$ cat src/rtl/jtag_tap_driver.sv
// jtag_tap_driver
//   JTAG host: turns one command (TAP reset, IR scan, DR scan <= 32 bits)
//   into a TCK/TMS/TDI sequence and returns the TDO bits captured during the
//   shift, right-aligned.
// Ports
//   clk_i, trst_ni                 system clock, async active-low reset
//   req_valid_i/req_ready_o        command handshake (ready only in IDLE)
//   req_op_i/req_len_i/req_data_i  op (00/11 reset, 01 IR, 10 DR), DR length,
//                                  TDI bits LSB first
//   rsp_valid_o/rsp_ready_i        response handshake
//   rsp_data_o                     captured TDO bits
//   tck_o/tms_o/tdi_o/tdo_i        JTAG pins
module jtag_tap_driver #(
  parameter int unsigned CLK_DIV  = 4,
  parameter int unsigned IR_WIDTH = 4
) (
  input  logic        clk_i,
  input  logic        trst_ni,
  input  logic        req_valid_i,
  output logic        req_ready_o,
  input  logic [1:0]  req_op_i,
  input  logic [5:0]  req_len_i,
  input  logic [31:0] req_data_i,
  output logic        rsp_valid_o,
  input  logic        rsp_ready_i,
  output logic [31:0] rsp_data_o,
  output logic        tck_o,
  output logic        tms_o,
  output logic        tdi_o,
  input  logic        tdo_i
);
  localparam int unsigned   DW       = (CLK_DIV > 1) ? $clog2(CLK_DIV) : 1;
  localparam logic [DW-1:0] DIV_LAST = DW'(CLK_DIV - 1);
  localparam logic [4:0]    IR_LAST  = 5'(IR_WIDTH - 1);

  typedef enum logic [2:0] {
    S_IDLE, S_RESET, S_NAV, S_SHIFT, S_EXIT, S_RESP
  } state_e;

  state_e        state_q, nxt_state;
  logic [DW-1:0] div_q;
  logic [4:0]    cnt_q, nxt_cnt, last_q, req_last;
  logic          op_reset_q, is_ir_q, synced_q, nxt_synced;
  logic          nxt_tms, nxt_tdi, req_is_rst;
  logic [31:0]   data_q;

  assign req_is_rst = (req_op_i == 2'b00) || (req_op_i == 2'b11);

  // Shift count minus one; out-of-range DR lengths collapse to 32.
  always_comb begin
    if (req_op_i == 2'b01)
      req_last = IR_LAST;
    else if (req_len_i == 6'd0 || req_len_i > 6'd32)
      req_last = 5'd31;
    else
      req_last = 5'(req_len_i - 6'd1);
  end

  // Position (state, cnt) reached after the current TCK completes, and the
  // TMS/TDI to present for that position's TCK.
  always_comb begin
    nxt_state  = state_q;
    nxt_cnt    = cnt_q + 5'd1;
    nxt_synced = synced_q;
    case (state_q)
      S_RESET: if (cnt_q == 5'd5) begin
        nxt_cnt    = 5'd0;
        nxt_synced = 1'b1;
        nxt_state  = op_reset_q ? S_RESP : S_NAV;
      end
      S_NAV:   if (cnt_q == (is_ir_q ? 5'd3 : 5'd2)) begin
        nxt_cnt   = 5'd0;
        nxt_state = S_SHIFT;
      end
      S_SHIFT: if (cnt_q == last_q) begin
        nxt_cnt   = 5'd0;
        nxt_state = S_EXIT;
      end
      S_EXIT:  if (cnt_q == 5'd1) begin
        nxt_cnt   = 5'd0;
        nxt_state = S_RESP;
      end
      default: ;
    endcase

    nxt_tms = 1'b0;
    nxt_tdi = 1'b0;
    case (nxt_state)
      S_RESET: nxt_tms = (nxt_cnt != 5'd5);                        // 5x1 then 0
      S_NAV:   nxt_tms = is_ir_q ? (nxt_cnt < 5'd2) : (nxt_cnt == 5'd0);
      S_SHIFT: begin
        nxt_tms = (nxt_cnt == last_q);                             // last bit -> Exit1
        nxt_tdi = data_q[nxt_cnt];
      end
      S_EXIT:  nxt_tms = (nxt_cnt == 5'd0);                        // Update, then RTI
      default: ;                                                   // parked in RTI
    endcase
  end

  always_ff @(posedge clk_i or negedge trst_ni) begin
    if (!trst_ni) begin
      state_q     <= S_IDLE;
      div_q       <= '0;
      cnt_q       <= '0;
      last_q      <= '0;
      op_reset_q  <= 1'b0;
      is_ir_q     <= 1'b0;
      synced_q    <= 1'b0;
      data_q      <= '0;
      req_ready_o <= 1'b1;
      rsp_valid_o <= 1'b0;
      rsp_data_o  <= '0;
      tck_o       <= 1'b0;
      tms_o       <= 1'b1;
      tdi_o       <= 1'b0;
    end else begin
      case (state_q)
        S_IDLE: if (req_valid_i) begin
          req_ready_o <= 1'b0;
          op_reset_q  <= req_is_rst;
          is_ir_q     <= (req_op_i == 2'b01);
          last_q      <= req_last;
          data_q      <= req_data_i;
          rsp_data_o  <= '0;
          cnt_q       <= '0;
          div_q       <= '0;
          tck_o       <= 1'b0;
          // First TCK of both RESET and NAV carries TMS=1.
          tms_o       <= 1'b1;
          tdi_o       <= 1'b0;
          state_q     <= (req_is_rst || !synced_q) ? S_RESET : S_NAV;
        end
        S_RESP: if (rsp_ready_i) begin
          rsp_valid_o <= 1'b0;
          req_ready_o <= 1'b1;
          state_q     <= S_IDLE;
        end
        default: begin
          if (div_q == DIV_LAST) begin
            div_q <= '0;
            tck_o <= ~tck_o;
            if (!tck_o) begin
              // Rising TCK: TDO was driven by the target at the last fall.
              if (state_q == S_SHIFT) rsp_data_o[cnt_q] <= tdo_i;
            end else begin
              // Falling TCK: start the next low phase with new TMS/TDI.
              state_q  <= nxt_state;
              cnt_q    <= nxt_cnt;
              synced_q <= nxt_synced;
              tms_o    <= nxt_tms;
              tdi_o    <= nxt_tdi;
              if (nxt_state == S_RESP) rsp_valid_o <= 1'b1;
            end
          end else begin
            div_q <= div_q + DW'(1);
          end
        end
      endcase
    end
  end

endmodule
$ cat config.mk
export PLATFORM = ihp-sg13g2
export DESIGN_NAME = jtag_tap_driver
export DESIGN_NICKNAME = d
export VERILOG_FILES = /design/src/rtl/jtag_tap_driver.sv
export SDC_FILE = /design/constraint.sdc
export NUM_CORES = 1
export LEC_CHECK = 0
export BUFFER_PORTS_ARGS = -buffer_cell sg13g2_buf_2
export CAP_MARGIN = 25
export CORE_UTILIZATION = 51
export CTS_CLUSTER_SIZE = 8
export DETAILED_ROUTE_END_ITERATION = 8
export PLACE_DENSITY = 0.75
export RECOVER_POWER = 100
export SLEW_MARGIN = 5
export SYNTH_ARGS = -nofsm -noshare
export SYNTH_HDL_FRONTEND = slang
export SYNTH_SLANG_ARGS = --single-unit
export TNS_END_PERCENT = 100
$ cat constraint.sdc
create_clock -name clk_i -period 5.1 [get_ports clk_i]
set_clock_uncertainty 0.2 [all_clocks]
set_input_delay 0.51 -clock clk_i [delete_from_list [all_inputs] [get_ports clk_i]]
set_output_delay 0.51 -clock clk_i [all_outputs]
set_load 0.05 [all_outputs]
## Word-level counts from Yosys, hierarchy flattened

Cells that the tools add are included.

- Add/subtract/negate cells: 3
- $mul: 0
- Div/mod/pow operators: 0
- $lt $le $gt $ge: 5
- Equality and inequality tests: 22
- Shifts and indexed selects: 0
- Mux-type cells: 57
- Bitwise operators: 4
- Reduce and logical (&&, ||, !) cells: 28

Operators with widths:

| kind | number |
|---|---|
| $mux W32 | 4 |
| $pmux W32 S2 | 1 |
| $mux W5 | 9 |
| $bwmux W32 | 1 |
| $mux W3 | 9 |
| $pmux W5 S4 | 1 |
| $mux W1 | 17 |
| $reduce_and A5 Y1 | 3 |
| $reduce_bool A2 Y1 | 7 |
| $eq A3 B2 Y1 const B | 4 |
| $eq A3 B3 Y1 const B | 4 |
| $lt A5 B6 Y1 const B | 2 |
| $pmux W3 S4 | 1 |
| $eq A5 B5 Y1 | 2 |
| $pmux W1 S2 | 5 |
| $pmux W5 S2 | 1 |
| $reduce_and A4 Y1 | 2 |
| $eq A3 B1 Y1 const B | 2 |
| $gt A6 B6 Y1 const B | 1 |
| $logic_not A6 Y1 | 1 |
| $mux W2 | 3 |
| $pmux W3 S2 | 1 |
| $reduce_and A3 Y1 | 2 |
| $reduce_bool A3 Y1 | 2 |
| 26 further kinds | 34 |

- Register bits after elaboration: 87
- Bits in latches: 0
- Memory bits (writable): 0
- Memory bits (read-only): 0
- Input bits: 45
- Output and inout bits: 37
- Memories kept: 0

## Depth between registers and ports, before layout

Gate-level depths: netlist (run 1).

- Depth in word-level cells: 10
- Gate-level depth with buffers: 12
- Depth with buffers taken out: 9

## Least setup slack after synthesis (run 1)

No wires, ideal clock.

- Kind: reg-to-reg
- From: register cnt_q[3]
- To: register tdi_o
- Setup time: 0.122 ns
- Arrival time: 1.463 ns
- Data required time: 4.778 ns
- Slack: 3.315 ns
- Stages on the path, launching flop included: 12
- Buffers on the path: 2
- Path through: dfrbpq_1 buf_8 nor2_2 nand4_1 a21o_1 o21ai_1 buf_8 mux4_1 mux2_1 nand3_1 and4_1 o21ai_1

- Word-level cells in the longest chain between the ends: 9
- Elaborated cells on any way between the ends: 22
- Classes of those cells: 1 x add/sub; 5 x eq/ne; 16 x mux

Ends and longest elaborated chain:

| element | line | source |
|---|---|---|
| start: declaration | 42 | `logic [4:0] cnt_q, nxt_cnt, last_q, req_last;` |
| start signal: assignment | 148 | `cnt_q <= nxt_cnt;` |
| $add A5 B1 Y5 (tied with other cells) | 63 | `nxt_cnt = cnt_q + 5'd1;` |
| $mux W5, on equally long branches | n/a |  |
| $pmux W5 S4 | 65 | `case (state_q)` |
| $bmux W1 S5 | 93 | `nxt_tdi = data_q[nxt_cnt];` |
| $mux W1 (not written as such) | 93 |  |
| $mux W1 (*) | 88 | `case (nxt_state)` |
| $mux W1 (*) | 142 | `if (!tck_o) begin` |
| $mux W1 (*) | 139 | `if (div_q == DIV_LAST) begin` |
| $pmux W1 S2 (*) | 117 | `case (state_q)` |
| end signal: assignment | 151 | `tdi_o <= nxt_tdi;` |
| end: declaration | 29 | `output logic tdi_o,` |

Mark *: on every way between the ends. The rest lies on a longest branch, timed or not. The select of a mux whose other input is x is not followed.
A chain may end at the register's enable or synchronous reset.

## Worst setup path after layout (run 1)

- From: register cnt_q[4]
- To: register tdi_o

Same word-level chain as after synthesis.

==> results.sh, run 1 <==
export IMPL_violations="max-fanout violations"
export IMPL_grt_util_all_layers_pct=8.731
export IMPL_cp_end_kind="flop"
export IMPL_htree_levels=4
export IMPL_wl_metal2_um=8970
export IMPL_drtPass1Iterations=4
export IMPL_startpoint="cnt_q[4]$_DFFE_PN0P_"
export IMPL_max_clock_path_buffers=2
export IMPL_p_int_mw=1.164
export IMPL_post_cts_repair_setup_buffers=0
export IMPL_setup_tns_ns=0
export IMPL_wl_metal3_um=7279
export IMPL_antenna_cells=0
export IMPL_grt_max_degree=17
export IMPL_synthToLayoutAreaGrowth_pct=12.55
export IMPL_max_slew_margin_pct=86.11
export IMPL_dp_cells=573
export IMPL_start_util_pct=52.91
export IMPL_cts_resized=0
export IMPL_r2r_start="cnt_q[4]$_DFFE_PN0P_"
export IMPL_cp_required_ns=5.12
export IMPL_yosys_area_top_type="dfrbpq_1"
export IMPL_outcome="finished, violations left"
export IMPL_startpoint_type="flop"
export IMPL_metal4WireLength_um=693
export IMPL_maxCapViolCount=0
export IMPL_hp_start="rsp_data_o[17]$_DFFE_PN0P_"
export IMPL_cts_tree="done"
export IMPL_crit_slowest_cell="o21ai_1"
export IMPL_netlist_area_mm2=0.008490
export IMPL_ys_warnings_count=1
export IMPL_synth_top_cell_area_share_pct=50.20
export IMPL_insertion_delay_ns=0.33
export IMPL_layoutNonFillerInstCount=599
export IMPL_period_share_pct=45.76
export IMPL_synth_most_common_cell="o21ai_1"
export IMPL_antenna_left=0
export IMPL_die_h_um=164.0
export IMPL_ys_top_cells_by_area="dfrbpq_1 50%, o21ai_1 9.4%, mux2_1 8.5%"
export IMPL_antenna_found_initial=0
export IMPL_tightestPinTransition_ns=0.3483
export IMPL_power_density_mw_per_mm2=141.8
export IMPL_drc=0
export IMPL_synth_cell_types=34
export IMPL_crit_type="flop to flop"
export IMPL_ys_seq_area_share_pct=50.20
export IMPL_arrival_ns=2.35
export IMPL_min_period_ns=2.334
export IMPL_synth_common_cells="88 x o21ai_1, 87 x dfrbpq_1, 44 x a21oi_1"
export IMPL_pin_count=82
export IMPL_power_share_clock_pct=30.8
export IMPL_fin_nets=637
export IMPL_ys_flop_type="dfrbpq_1"
export IMPL_synthCells=480
export IMPL_die_w_um=164.0
export IMPL_vdd_drop_max_v=0.001646
export IMPL_max_freq_ghz=0.4285
export IMPL_routabilityCongestion=0.5095
export IMPL_fillers=846
export IMPL_hp_class="flop to flop"
export IMPL_portBuffers=81
export IMPL_switchingPower_uw=190.4
export IMPL_rsz0062_at_grt="no"
export IMPL_critPathBufInv=2
export IMPL_swShare_pct=14.05
export IMPL_leakagePower_nw=457.9
export IMPL_finalSetupViolCount=0
export IMPL_postCtsHoldBufs=0
export IMPL_synth_avg_cell_area_um2=17.69
export IMPL_clkTransAtPathRegs_ns=0.04
export IMPL_syn_nets=525
export IMPL_detail_route_wirelength_um=16940
export IMPL_wire_per_inst_um=28.29
export IMPL_first_iter_violations=299
export IMPL_vias=3944
export IMPL_cts_sinks=87
export IMPL_grt_pass1_wl_um=26520
export IMPL_core_mm2=0.01605
export IMPL_numCtsBuffers=17
export IMPL_drv_fanout=1
export IMPL_seq_power_share_pct=67.2
export IMPL_path_max_fanout=7
export IMPL_floorplan_rows=33
export IMPL_clock_root_buffer="buf_4"
export IMPL_slew_violations=0
export IMPL_grt_pass1_vias=3969
export IMPL_dpl_hpwl_um=13300
export IMPL_p_comb_share_pct=2.0
export IMPL_slowest_delay_ns=0.26
export IMPL_ys_seq_elements=87
export IMPL_hold_viol=0
export IMPL_worst_path_dominant_cell_family="simple AND/OR/NAND/NOR gates"
export IMPL_die_area_mm2=0.02690
export IMPL_crit_chain="buf_1 -> nor2_1 -> nand4_1 -> a21o_1 -> o21ai_1 -> buf_1 -> mux4_1 -> mux2_1 -> nand3b_1 -> and4_1 -> o21ai_1"
export IMPL_n_tap_cell=0
export IMPL_drive_gt1_share_pct=10.68
export IMPL_viasPerCell=6.584
export IMPL_grt_overflow=0
## power groups by stage
stage          Clock, mW  Combinational, mW  Sequential [mW]
3_3_place_gp           0             0.0261            0.921
6_report           0.417             0.0270            0.911
5_1_grt            0.452             0.0294            0.910
3_5_place_dp           0             0.0272            0.921
4_1_cts            0.426             0.0273            0.911
2_1_floorplan          0            0.00285            0.921
## layout by cell type, fill, tap and decap left out, types with 10 or more instances in the layout
cell type	Yosys	layout
o21ai_1	88	88
dfrbpq_1	87	87
buf_1	19	85
a21oi_1	44	44
buf_2	9	43
mux2_1	40	40
nand2_1	38	39
inv_1	17	26
nor2_1	15	16
buf_8	6	16
and2_1	12	12
nor3_1	10	10
nor2b_1	10	10
nand2b_1	10	10
xor2_1	10	10
## cell type report
class	count	area, µm²	share of cell area [%]
inverters	17	92.53	0.9685
repair buffers	128	1007	10.54
multi-input cells	341	3752	39.27
clock inverters	9	48.99	0.5127
clock buffers	17	391.9	4.102
flip-flops and latches	87	4262	44.61
## worst paths after layout
path                                               to  slack, ns  cells past startpoint
max in group asynchronous      data_q[23]$_DFFE_PN0P_       3.22                      6
setup / recovery                    tdi_o$_DFFE_PN0P_       2.77                     11
setup reg to reg                    tdi_o$_DFFE_PN0P_       2.77                     11
hold reg to reg            rsp_data_o[17]$_DFFE_PN0P_       0.09                      2
hold / removal             rsp_data_o[17]$_DFFE_PN0P_       0.09                      2
min in group asynchronous        cnt_q[0]$_DFFE_PN0P_       0.31                      1
## worst min-delay path: stages (launching register included)
cell      delay [ns]
dfrbpq_1        0.18
o21ai_1         0.04
o21ai_1         0.04
## cell families (layout without fill, tap and decap cells)
logic type	Yosys count	count (layout)	share of synthesized area (%)
AOI/OAI and AO/OA	147	147	16.28
and+or+nand+nor	129	129	13.51
DFF	87	87	50.20
buffers and inverters	52	171	5.514
muxes	46	46	11.24
xor gates and xnor gates	19	19	3.249
## per-layer routing
| layer | vias up | global-route usage, % | part of all wire (%) |
|---|---|---|---|
| Metal1 | 1997 | - | - |
| Metal2 | 1828 | 22.51 | 53 |
| Metal3 | 119 | 13.15 | 43 |
| Metal4 | 0 | 0.3062 | 4.1 |
| Metal5 | - | 0 | 0 |
## stage by stage
step	power [mW]	utilization, %	worst slack [ns]	instance area, µm²	hold slack (ns)
5_1_grt	1.392	59.54	2.546	9555	0.1059
6_report	1.355	59.54	2.766	9555	0.09208
3_5_place_dp	0.9478	57.27	2.837	9190	0.08315
4_1_cts	1.364	60.02	2.829	9631	0.09349
3_3_place_gp	0.9467	57.27	2.929	9190	0.08647
2_1_floorplan	0.9241	-	3.315	8490	0.08484
## sequential cells by signal, summed over array words and instances (netlist names), 2 cells and up
name        count
cnt_q           5
data_q         32
div_q           2
last_q          5
rsp_data_o     32
state_q         3
(Power assumes the default switching activity.)
==> run 2, diff against run 1 <==
clock period = 2.3 ns   (was 5.1 ns; I/O delays follow)
==> run 2 against run 1 <==
Compared with the run above:
- die area did not move
- power rose by 130%
- the flow still finishes with violations (max-fanout violations)
- critical endpoint is now last_q[1]$_DFFE_PN0P_
- global-route usage rose by 0.45 points
==> results.sh, run 2 (synthesis gave the netlist of run 1 again) <==
export IMPL_start_util_pct=52.91
export IMPL_die_w_um=164.0
export IMPL_rsz0062_at_grt="no"
export IMPL_pin_count=82
export IMPL_cts_resized=0
export IMPL_portBuffers=81
export IMPL_antenna_left=0
export IMPL_power_density_mw_per_mm2=297.2
export IMPL_maxCapViolCount=0
export IMPL_top_regs="data_q (32), rsp_data_o (32)"
export IMPL_grt_overflow=0
export IMPL_cp_end_kind="flop"
export IMPL_max_freq_ghz=0.4745
export IMPL_min_period_ns=2.108
export IMPL_setup_tns_ns=0
export IMPL_post_cts_repair_setup_buffers=0
export IMPL_postCtsHoldBufs=42
export IMPL_cpMostUsedCell="dlygate4sd3_1"
export IMPL_drive_gt1_share_pct=10.25
export IMPL_max_slew_margin_pct=86.83
export IMPL_worst_path_dominant_cell_family="buffers and inverters"
export IMPL_synthToLayoutAreaGrowth_pct=21.12
export IMPL_final_core_util_pct=64.08
export IMPL_critPathBufInv=4
export IMPL_path_max_fanout=4
export IMPL_floorplan_rows=33
export IMPL_die_h_um=164.0
export IMPL_tightestPinTransition_ns=0.3302
export IMPL_wire_per_inst_um=27.45
export IMPL_grt_util_all_layers_pct=9.182
export IMPL_antenna_found_initial=0
export IMPL_vdd_drop_max_v=0.008229
export IMPL_grt_pass1_vias=4179
export IMPL_cts_tree="done"
export IMPL_hp_class="input pin to flop"
export IMPL_grt_max_degree=17
export IMPL_slew_violations=0
export IMPL_hold_viol=0
export IMPL_first_iter_violations=315
export IMPL_htree_levels=4
export IMPL_n_tap_cell=0
export IMPL_finalSetupViolCount=0
export IMPL_arrival_ns=2.13
export IMPL_final_cell_mix="88 x o21ai_1, 87 x dfrbpq_1, 87 x buf_1"
export IMPL_outcome="finished, violations left"
export IMPL_numCtsBuffers=17
export IMPL_routabilityCongestion=0.5116
export IMPL_period_share_pct=91.63
export IMPL_viasPerCell=6.415
export IMPL_fillers=830
export IMPL_startpoint_type="input pin"
export IMPL_die_area_mm2=0.02690
export IMPL_crit_slowest_cell="dlygate4sd3_1"
export IMPL_drv_fanout=1
export IMPL_drtPass1Iterations=4
export IMPL_crit_type="input pin to flop"
export IMPL_final_common_cell="o21ai_1"
export IMPL_clkTransAtPathRegs_ns=0.03
export IMPL_cp_required_ns=2.32
export IMPL_layoutNonFillerInstCount=644
export IMPL_leakagePower_nw=420.2
export IMPL_grt_pass1_wl_um=28040
export IMPL_final_seq_area_mm2=0.004262
export IMPL_crit_chain="dlygate4sd3_1 -> buf_1 -> nor3_1 -> nor2b_1 -> nor2b_1 -> xnor2_1 -> dlygate4sd3_1 -> a22oi_1 -> dlygate4sd3_1"
export IMPL_slowest_delay_ns=0.39
export IMPL_dp_cells=576
export IMPL_multi_input_area_mm2=0.003756
export IMPL_whs_ns=0.03001
export IMPL_detail_route_wirelength_um=17680
export IMPL_cts_sinks=87
export IMPL_drc=0
export IMPL_vias=4131
export IMPL_fin_nets=682
export IMPL_violations="max-fanout violations"
export IMPL_insertion_delay_ns=0.34
export IMPL_dpl_hpwl_um=13370
export IMPL_clock_root_buffer="buf_4"
export IMPL_core_mm2=0.01605
export IMPL_antenna_cells=0
export IMPL_max_clock_path_buffers=2
run 2: cell types whose count changed in the layout (fill, tap and decap cells not counted):
| cell | before | now |
|---|---|---|
| nor2_2 | 0 | 1 |
| nor2_1 | 16 | 15 |
| buf_1 | 85 | 87 |
| buf_8 | 16 | 17 |
| dlygate4sd3_1 | 0 | 42 |
run 2: power by group:
group	total, mW	switching (mW)	internal, mW
clock	0.933	0.397	0.536
sequential	2.02	0	2.02
combinational	0.103	0.0392	0.0642
total	3.06	0.436	2.62
run 2: final cells by class:
type                       count  area share (%)
timing repair buffer         173           16.83
clock inverter                 9          0.4764
multi-input combinational    341           36.53
sequential                    87           41.45
clock buffer                  17           3.812
inverter                      17          0.8999
run 2: tightest hold or removal path, cell delays in order:
cell	delay (ns)
buf_2	0.07
o21ai_1	0.07
nand2b_1	0.05
o21ai_1	0.06
nand2_1	0.04
run 2: metal layers:
metal | vias to the layer above | track usage [%] | routed length [µm]
Metal1 | 2092 | - | -
Metal2 | 1921 | 23.89 | 9522
Metal3 | 116 | 13.78 | 7534
Metal4 | 2 | 0.1701 | 619
Metal5 | - | 0 | 1
run 2: worst paths after layout:
path,start,to,slack [ns],cells past startpoint
hold / removal,req_len_i[1],last_q[2]$_DFFE_PN0P_,0.03,5
setup / recovery,req_len_i[0],last_q[1]$_DFFE_PN0P_,0.19,9
hold reg to reg,rsp_data_o[13]$_DFFE_PN0P_,rsp_data_o[13]$_DFFE_PN0P_,0.09,2
max in group asynchronous,trst_ni,rsp_data_o[24]$_DFFE_PN0P_,0.82,5
min in group asynchronous,trst_ni,req_ready_o$_DFFE_PN1P_,0.38,2
setup reg to reg,cnt_q[4]$_DFFE_PN0P_,tdi_o$_DFFE_PN0P_,0.20,10
run 2: through the flow:
stage	setup slack, ns	cell area [µm²]	power [mW]
floorplan	0.5150	8490	2.049
global placement	0.3228	9252	2.098
detailed placement	0.2168	9252	2.101
CTS	0.2218	10380	3.069
global route	0.05055	10280	3.129
finish	0.1925	10280	3.056
